$ cat src/rtl/fwnoc_router_switch_alloc.sv
// fwnoc router switch allocator: per-egress round-robin, packet-locked.
// Optional idle-timeout release when FWNOC_SWALLOC_TIMEOUT_EN is defined.
module fwnoc_router_switch_alloc #(
    parameter int N_PORTS     = 4,
    parameter int SZ_W        = 4,
    parameter int TIMEOUT_CYC = 64
) (
    input  logic                         clock,
    input  logic                         reset,
    input  logic [N_PORTS-1:0]           req_valid,
    input  logic [N_PORTS*N_PORTS-1:0]   req_dst,
    input  logic [N_PORTS*SZ_W-1:0]      req_sz,
    input  logic [N_PORTS-1:0]           xfer,
    output logic [N_PORTS*N_PORTS-1:0]   sel,
    output logic [N_PORTS-1:0]           gnt,
    output logic [N_PORTS-1:0]           busy,
    output logic                         to_err
);

    localparam int N  = N_PORTS;
    localparam int PW = (N > 1) ? $clog2(N) : 1;
    localparam int RW = SZ_W + 1;

    typedef enum logic {IDLE, LOCK} state_t;

    logic [N-1:0] sel_r [N];

`ifdef FWNOC_SWALLOC_TIMEOUT_EN
    localparam int CW = $clog2(TIMEOUT_CYC + 1);
    logic [N-1:0] expire;
`endif

    for (genvar j = 0; j < N; j++) begin : g_eg
        state_t       state;
        logic [PW-1:0] ptr;
        logic [RW-1:0] rem;
        logic [N-1:0]  elig;
        logic [N-1:0]  win_oh;
        logic [PW-1:0] win;
        logic [PW-1:0] idx;
        logic          any;
        logic          own_xfer;
`ifdef FWNOC_SWALLOC_TIMEOUT_EN
        logic [CW-1:0] cnt;
`endif

        always_comb begin
            elig = '0;
            for (int i = 0; i < N; i++) begin
                elig[i] = req_valid[i] && req_dst[i*N+j] && !gnt[i];
            end
        end

        // circular search starting just above the last winner
        always_comb begin
            win = ptr;
            any = 1'b0;
            idx = '0;
            for (int k = 1; k <= N; k++) begin
                idx = PW'((int'(ptr) + k) % N);
                if (!any && elig[idx]) begin
                    win = idx;
                    any = 1'b1;
                end
            end
        end

        assign win_oh   = N'(1) << win;
        assign own_xfer = |(sel_r[j] & xfer);

`ifdef FWNOC_SWALLOC_TIMEOUT_EN
        assign expire[j] = (state == LOCK) && !own_xfer &&
                           (cnt == CW'(TIMEOUT_CYC - 1));
`endif

        always_ff @(posedge clock or posedge reset) begin
            if (reset) begin
                state    <= IDLE;
                ptr      <= PW'(N - 1);
                rem      <= '0;
                sel_r[j] <= '0;
`ifdef FWNOC_SWALLOC_TIMEOUT_EN
                cnt      <= '0;
`endif
            end else begin
                unique case (state)
                    IDLE: begin
                        if (any) begin
                            state    <= LOCK;
                            sel_r[j] <= win_oh;
                            ptr      <= win;
                            rem      <= {1'b0, req_sz[int'(win)*SZ_W +: SZ_W]}
                                        + RW'(1);
`ifdef FWNOC_SWALLOC_TIMEOUT_EN
                            cnt      <= '0;
`endif
                        end
                    end
                    LOCK: begin
                        if (own_xfer) begin
                            rem <= rem - RW'(1);
`ifdef FWNOC_SWALLOC_TIMEOUT_EN
                            cnt <= '0;
`endif
                            if (rem == RW'(1)) begin
                                state    <= IDLE;
                                sel_r[j] <= '0;
                            end
                        end
`ifdef FWNOC_SWALLOC_TIMEOUT_EN
                        else if (expire[j]) begin
                            state    <= IDLE;
                            sel_r[j] <= '0;
                        end else begin
                            cnt <= cnt + CW'(1);
                        end
`endif
                    end
                    default: state <= IDLE;
                endcase
            end
        end

        assign sel[j*N +: N] = sel_r[j];
    end

    always_comb begin
        gnt  = '0;
        busy = '0;
        for (int j = 0; j < N; j++) begin
            gnt     = gnt | sel_r[j];
            busy[j] = |sel_r[j];
        end
    end

`ifdef FWNOC_SWALLOC_TIMEOUT_EN
    always_ff @(posedge clock or posedge reset) begin
        if (reset) begin
            to_err <= 1'b0;
        end else begin
            to_err <= |expire;
        end
    end
`else
    assign to_err = 1'b0;
`endif

endmodule

$ cat config.mk
export PLATFORM = asap7
export DESIGN_NAME = fwnoc_router_switch_alloc
export DESIGN_NICKNAME = d
export VERILOG_FILES = /design/src/rtl/fwnoc_router_switch_alloc.sv
export SDC_FILE = /design/constraint.sdc
export NUM_CORES = 1
export LEC_CHECK = 0
export BUFFER_PORTS_ARGS = -buffer_cell BUFx2_ASAP7_75t_R
export CAP_MARGIN = 25
export CELL_PAD_IN_SITES_DETAIL_PLACEMENT = 1
export CELL_PAD_IN_SITES_GLOBAL_PLACEMENT = 2
export CORE_MARGIN = 1
export CORE_UTILIZATION = 38
export CORNER = BC
export CTS_CLUSTER_DIAMETER = 8
export DETAILED_ROUTE_END_ITERATION = 7
export HOLD_SLACK_MARGIN = 3.0
export PLACE_DENSITY_LB_ADDON = 0.3
export SLEW_MARGIN = 20
export SYNTH_ARGS = -nofsm -noshare
export SYNTH_HDL_FRONTEND = slang
export SYNTH_SLANG_ARGS = --single-unit
$ cat constraint.sdc
# times in ps, capacitances in fF
create_clock -name clock -period 380 [get_ports clock]
set_input_delay 19 -clock clock [delete_from_list [all_inputs] [get_ports clock]]
set_output_delay 19 -clock clock [all_outputs]
set_load 2 [all_outputs]
==> results.ini, run 1 <==
[timing]
worstMarginPinSlew_ps = 138.3
rsz0062_at_grt = false
setup_tns_ps = 0
timing.final.crit_share = 0.8934
max_freq_mhz = 2946
hold_viol = 0
fin_skew_ps = 3.456
setup_viol = 0
whs_ps = 8.376
min_period_ps = 339.5
worst_slack_ps = 40.51
maxSlewHeadroom = 0.5678
report.final.slew_viol_count = 0

[placed_design]
dpl_cell_area_um2 = 72.03
gp_congestion = 0.6017
port_buffers = 65
place_ws_ps = 46.52
place_hpwl_um = 1495
dp_cells = 688

[clock_tree]
clk_pin_slew_ps = 22
clock_path_buffers = 2
htree_levels = 2
cts_tree = done
cts_setup_buffers = 0
cts_root_buffer = BUFx4
cts_buffers = 5
cts_num_sinks = 48
cts.repair.resized = 0
worstSkewPairLatency_ps = 46
cts_hold_buffers = 1

[logic_synthesis]
ys_seq_area_frac = 0.2862
syn_avg_cell_area_um2 = 0.1284
syn_area_um2 = 63.57
syn-instance-count = 495
yosys_warnings = 1
ys_seq_elements = 48
synth_flop_cell = DFFASRHQNx1
ys_types = 41
synthArstFlopShare = 1.000

[drt]
m2_length_um = 667
drc = 0
wl_m3_um = 931
ant_nets = 0
vias_per_cell = 7.818
wl_m4_um = 202
drt_first_iter_violations = 173
routed_wirelength_um = 1858
num_vias = 5449
wl_per_cell_um = 2.666
firstDrtPassIters = 4

[grt]
grt_first_pass_wirelength_um = 2806
grt_max_degree = 25
m2_usage = 0.2147
grtUsageTotal = 0.1012
grt_busiest_layer = M2
gr-total-overflow = 0
grt_use_m4 = 0.03808
use_m3 = 0.2111
grt_pass1_vias = 5178

[setup_path]
path_class = flip-flop to flip-flop
start_kind = flip-flop
required_ps = 414
r2r_start = sel[7]
crit_path_max_fanout = 14
rr_worst_depth = 8
crit_arrival_ps = 373
crit_path_start = sel[7]
cp-end-kind = flip-flop
worstReg2RegEnd = g_eg[2].rem[3]
crit_end = g_eg[2].rem[3]
reg2reg_setup_slack_ps = 41

[floorplanning]
rows = 47
die_area_um2 = 223.0
die_w_um = 14.93
num_io_pins = 67
core_area_um2 = 163.8
fp.dieH_um = 14.93
start_util = 0.3881

[power]
p_leak_nw = 38.80
vdd_drop_max_mv = 4.650
power_density_nw_per_um2 = 21910

[job]
maxCapViolations = 0

[cells_and_area]
nets = 644
fin_cells = 697
area_growth_pct = 14.75
drive_above_1_share = 0.2952
stdcell_area_um2 = 72.94
layout_common_cells = BUFx2 (67), INVx1 (66), DFFASRHQNx1 (48), TIEHIx1 (48), NAND2x1 (43)
num_antenna_cells = 0
layout_commonest_cell = BUFx2

[run_status]
status = completed

[hold_path]
hp-class = input pin to flip-flop

registers in the layout, summed over array words and instances (netlist names):
name	flops
g_eg.ptr	8
g_eg.state	4
sel	16
g_eg.rem	20
stage by stage:
step | utilization | total power, W
floorplan | - | 0.001333
global placement | 0.4398 | 0.001471
detailed placement | 0.4398 | 0.001481
CTS | 0.4454 | 0.001600
global route | 0.4454 | 0.001662
finish | 0.4454 | 0.001598
power by group:
part	leakage [nW]	switching, W	internal, W
Clock	0.641	0.0000691	0.0000486
Sequential	5.59	0.0000968	0.000259
Combinational	32.6	0.000582	0.000542
final cells by class:
class / instances / area, um2
Sequential cell: 48 / 18.20
Inverter: 66 / 2.887
Multi-Input combinational cell: 361 / 40.82
Clock inverter: 1 / 0.08748
Clock buffer: 7 / 0.7582
Fill cell: 1118 / 90.83
Tap cell: 94 / 2.741
Tie cell: 49 / 2.143
Timing Repair Buffer: 71 / 5.307
how the worst min path moves through the flow:
| stage | slack (ps) | end | startpoint | cells past startpoint |
|---|---|---|---|---|
| finish | 8 | g_eg[2].state | req_dst[14] | 5 |
| global route | 8 | g_eg[2].state | req_dst[14] | 5 |
| CTS | 7 | g_eg[2].state | req_dst[14] | 5 |
| detailed placement | 42 | g_eg[3].rem[4] | g_eg[3].rem[4] | 1 |
| global placement | 42 | g_eg[3].rem[4] | g_eg[3].rem[4] | 1 |
| floorplan | 38 | g_eg[2].state | req_dst[14] | 4 |
critical path, stage by stage (launching register included):
cell,delay (ps)
DFFASRHQNx1,57
AND5x2,53
AND3x1,26
AO221x2,43
NOR2x1,32
OA211x2,34
OR4x1,34
XOR2x2,28
AO222x2,18
routing by layer:
metal / vias to the layer above / share of wire
M3: 349 / 0.50
M4: 54 / 0.11
M6: 0 / 0
M2: 3049 / 0.36
M5: 0 / 0.031
M7: - / 0
M1: 1997 / -
logic make-up after synthesis:
family                 after synthesis  share of synthesized area
AND/OR/NAND/NOR                    175                     0.2612
other                                2                   0.001376
buffers and inverters               84                    0.07018
flip-flops                          48                     0.2862
AO/OA/AOI/OAI                      174                     0.3507
XOR/XNOR                            12                    0.03028
cells in the mapped netlist, types with 3 or more instances:
cell type     n  share of area
INVx1        66          0.045
DFFASRHQNx1  48           0.29
NAND2x1      43          0.059
OA21x2       34          0.055
AND3x1       31          0.043
AO21x1       23          0.032
NOR2x1       21          0.029
AND4x1       19          0.031
OR3x1        19          0.026
AND2x2       17          0.023
OAI21x1      16          0.029
AO221x1      13          0.030
AO32x1       13          0.024
AOI21x1      12          0.022
BUFx2        12          0.014
OA211x2      12          0.022
AOI22x1      10          0.023
OAI22x1      10          0.023
OR4x1         8          0.013
AND5x1        6          0.011
AO22x1        6          0.012
AO31x2        6          0.022
XNOR2x2       6          0.015
XOR2x2        6          0.015
AOI211x1      4          0.011
OA31x2        4          0.014
OR2x2         4         0.0055
AOI221x1      3         0.0096
BUFx3         3         0.0041
BUFx6f        3         0.0069
NOR3x1        3         0.0076
Note: power is estimated with default switching activity, not from simulation.
==> run 2, diff against run 1 <==
CORE_UTILIZATION = 41   (was 38)
clock period = 420 ps   (was 380 ps; I/O delays follow)
==> run 2 against run 1 <==
  * Cell area is 0.76% lower
  * Combinational power is 9.8% lower
  * Flip-flop and latch count unchanged
  * Critical path depth unchanged
  * Clock-buffer cell count increased by 1
  * Worst hold slack got worse by 1.6 ps
  * First-iteration DRC count shrank 14%
  * Sequential power decreased by 8.7%
  * Routed wire length down 3.8%
  * Largest power group unchanged
==> results.ini, run 2 (synthesis results as in run 1) <==
[setup_path]
path_buf_inv = 0  ; unchanged
path_class = flip-flop to flip-flop  ; unchanged
cp_cell_sequence = AND5x1, AOI221x1, AO221x2, NOR2x1, AOI211x1, OR4x1, XOR2x2, AO222x2  ; was AND5x2, AND3x1, AO221x2, NOR2x1, OA211x2, OR4x1, XOR2x2, AO222x2
critical-path-top-delay-family = simple AND/OR/NAND/NOR gates  ; unchanged
crit_path_max_fanout = 13  ; was 14
start_kind = flip-flop  ; unchanged
crit_path_start = sel[6]  ; was sel[7]
r2r_start = sel[6]  ; was sel[7]
slowest_stage = AND5x1  ; was DFFASRHQNx1
reg2reg_setup_slack_ps = 66  ; was 41 ps
crit_path_max_incr_delay_ps = 69  ; was 57 ps
required_ps = 453  ; was 414 ps
crit_arrival_ps = 387  ; was 373 ps
cp-end-kind = flip-flop  ; unchanged

[hold_path]
hp-class = input pin to async pin  ; was input pin to flip-flop

[clock_tree]
cts_setup_buffers = 0  ; unchanged
cts.repair.resized = 0  ; unchanged
cts_hold_buffers = 0  ; was 1
htree_levels = 2  ; unchanged
clock_path_buffers = 2  ; unchanged
clk_pin_slew_ps = 21  ; was 22 ps
cts_tree = done  ; unchanged
worstSkewPairLatency_ps = 47  ; was 46 ps
cts_num_sinks = 48  ; unchanged
cts_buffers = 5  ; unchanged
cts_root_buffer = BUFx4  ; unchanged

[cells_and_area]
drive_above_1_share = 0.2893  ; was 0.2952
regMostFlops = g_eg.rem  ; unchanged
area_growth_pct = 13.88  ; was 14.75%
n_fill_cell = 1086  ; was 1,118
nets = 639  ; was 644
largest_register_ffs = 20  ; unchanged
layout_commonest_cell = BUFx2  ; unchanged
layout_common_cells = BUFx2 (67), INVx1 (66), DFFASRHQNx1 (48), TIEHIx1 (48), NAND2x1 (43)  ; unchanged
num_antenna_cells = 0  ; unchanged

[timing]
report.final.slew_viol_count = 0  ; unchanged
max_freq_mhz = 2824  ; was 2946 MHz
worst_slack_ps = 65.94  ; was 40.51 ps
setup_viol = 0  ; unchanged
fin_skew_ps = 2.921  ; was 3.456 ps
setup_tns_ps = 0  ; unchanged
maxSlewHeadroom = 0.5285  ; was 0.5678
rsz0062_at_grt = false  ; unchanged
worstMarginPinSlew_ps = 150.9  ; was 138.3 ps
min_period_ps = 354.1  ; was 339.5 ps
timing.final.crit_share = 0.8430  ; was 0.8934
hold_viol = 0  ; unchanged

[drt]
drc = 0  ; unchanged
wl_m3_um = 926  ; was 931 um
m2_length_um = 653  ; was 667 um
wl_per_cell_um = 2.599  ; was 2.666 um
firstDrtPassIters = 4  ; unchanged
wl_m4_um = 153  ; was 202 um
ant_nets = 0  ; unchanged
num_vias = 5391  ; was 5,449
vias_per_cell = 7.836  ; was 7.818
routed_wirelength_um = 1788  ; was 1858 um
drt_first_iter_violations = 149  ; was 173

[grt]
grt_first_pass_wirelength_um = 2754  ; was 2806 um
grtUsageTotal = 0.1050  ; was 0.1012
grt_max_degree = 29  ; was 25
gr-total-overflow = 0  ; unchanged
grt_pass1_vias = 5144  ; was 5,178

[placed_design]
place_ws_ps = 71.75  ; was 46.52 ps
port_buffers = 65  ; unchanged
gp_congestion = 0.5944  ; was 0.6017
place_hpwl_um = 1426  ; was 1495 um

[floorplanning]
num_io_pins = 67  ; unchanged
start_util = 0.4213  ; was 0.3881
die_w_um = 14.45  ; was 14.93 um
die_area_um2 = 208.8  ; was 223.0 um2
core_area_um2 = 150.9  ; was 163.8 um2
rows = 45  ; was 47
fp.dieH_um = 14.45  ; was 14.93 um

[job]
maxCapViolations = 0  ; unchanged

[run_status]
status = completed  ; unchanged

[power]
power_density_nw_per_um2 = 19880  ; was 21,910 nW/um2
vdd_drop_max_mv = 3.895  ; was 4.650 mV
p_leak_nw = 38.42  ; was 38.80 nW

==> run 2: cell count changes in the layout (fill, tap and decap cells not counted), sizes merged <==
cell  before  now
INV       67   66
BUF       78   74
==> run 2: final timing paths <==
path	to	cells past startpoint
max	g_eg[2].rem[3]	8
min	sel[12]	2
max reg2reg	g_eg[2].rem[3]	8
min reg2reg	g_eg[3].rem[4]	1
max in group asynchronous	g_eg[2].ptr[0]	3
min in group clock	g_eg[2].state	5
==> run 2: through the flow <==
step	instance area, um2	util	hold WS (ps)	std cells	total power [W]
final	72.39	0.4797	6.780	688	0.001439
after global routing	72.39	0.4797	9.196	688	0.001492
after CTS	72.39	0.4797	8.136	688	0.001438
after detailed placement	71.56	0.4742	42.86	680	0.001335
after global placement	71.56	0.4742	42.79	680	0.001322
after floorplan	65.62	-	39.76	542	0.001206
==> run 2: where the power goes <==
part / internal [W] / switching (W) / leakage (nW)
logic: 0.000485 / 0.000525 / 32.2
clock network: 0.0000455 / 0.0000590 / 0.620
registers: 0.000235 / 0.0000902 / 5.59
==> run 2: routing by layer <==
layer / global-route usage / share of wire / up-vias
M1: - / - / 1987
M2: 0.2267 / 0.37 / 3048
M3: 0.2280 / 0.52 / 307
M4: 0.02452 / 0.086 / 49
M5: 0.02849 / 0.031 / 0
M6: 0 / 0 / 0
M7: 0 / 0 / -
==> run 2: area by class of cell <==
| type | count | area [um2] | area share |
|---|---|---|---|
| Sequential cell | 48 | 18.20 | 0.2514 |
| Timing Repair Buffer | 66 | 4.884 | 0.06747 |
| Tie cell | 49 | 2.143 | 0.02961 |
| Clock buffer | 8 | 0.8311 | 0.01148 |
| Multi-Input combinational cell | 361 | 40.82 | 0.5639 |
| Inverter | 66 | 2.887 | 0.03988 |
| Tap cell | 90 | 2.624 | 0.03625 |
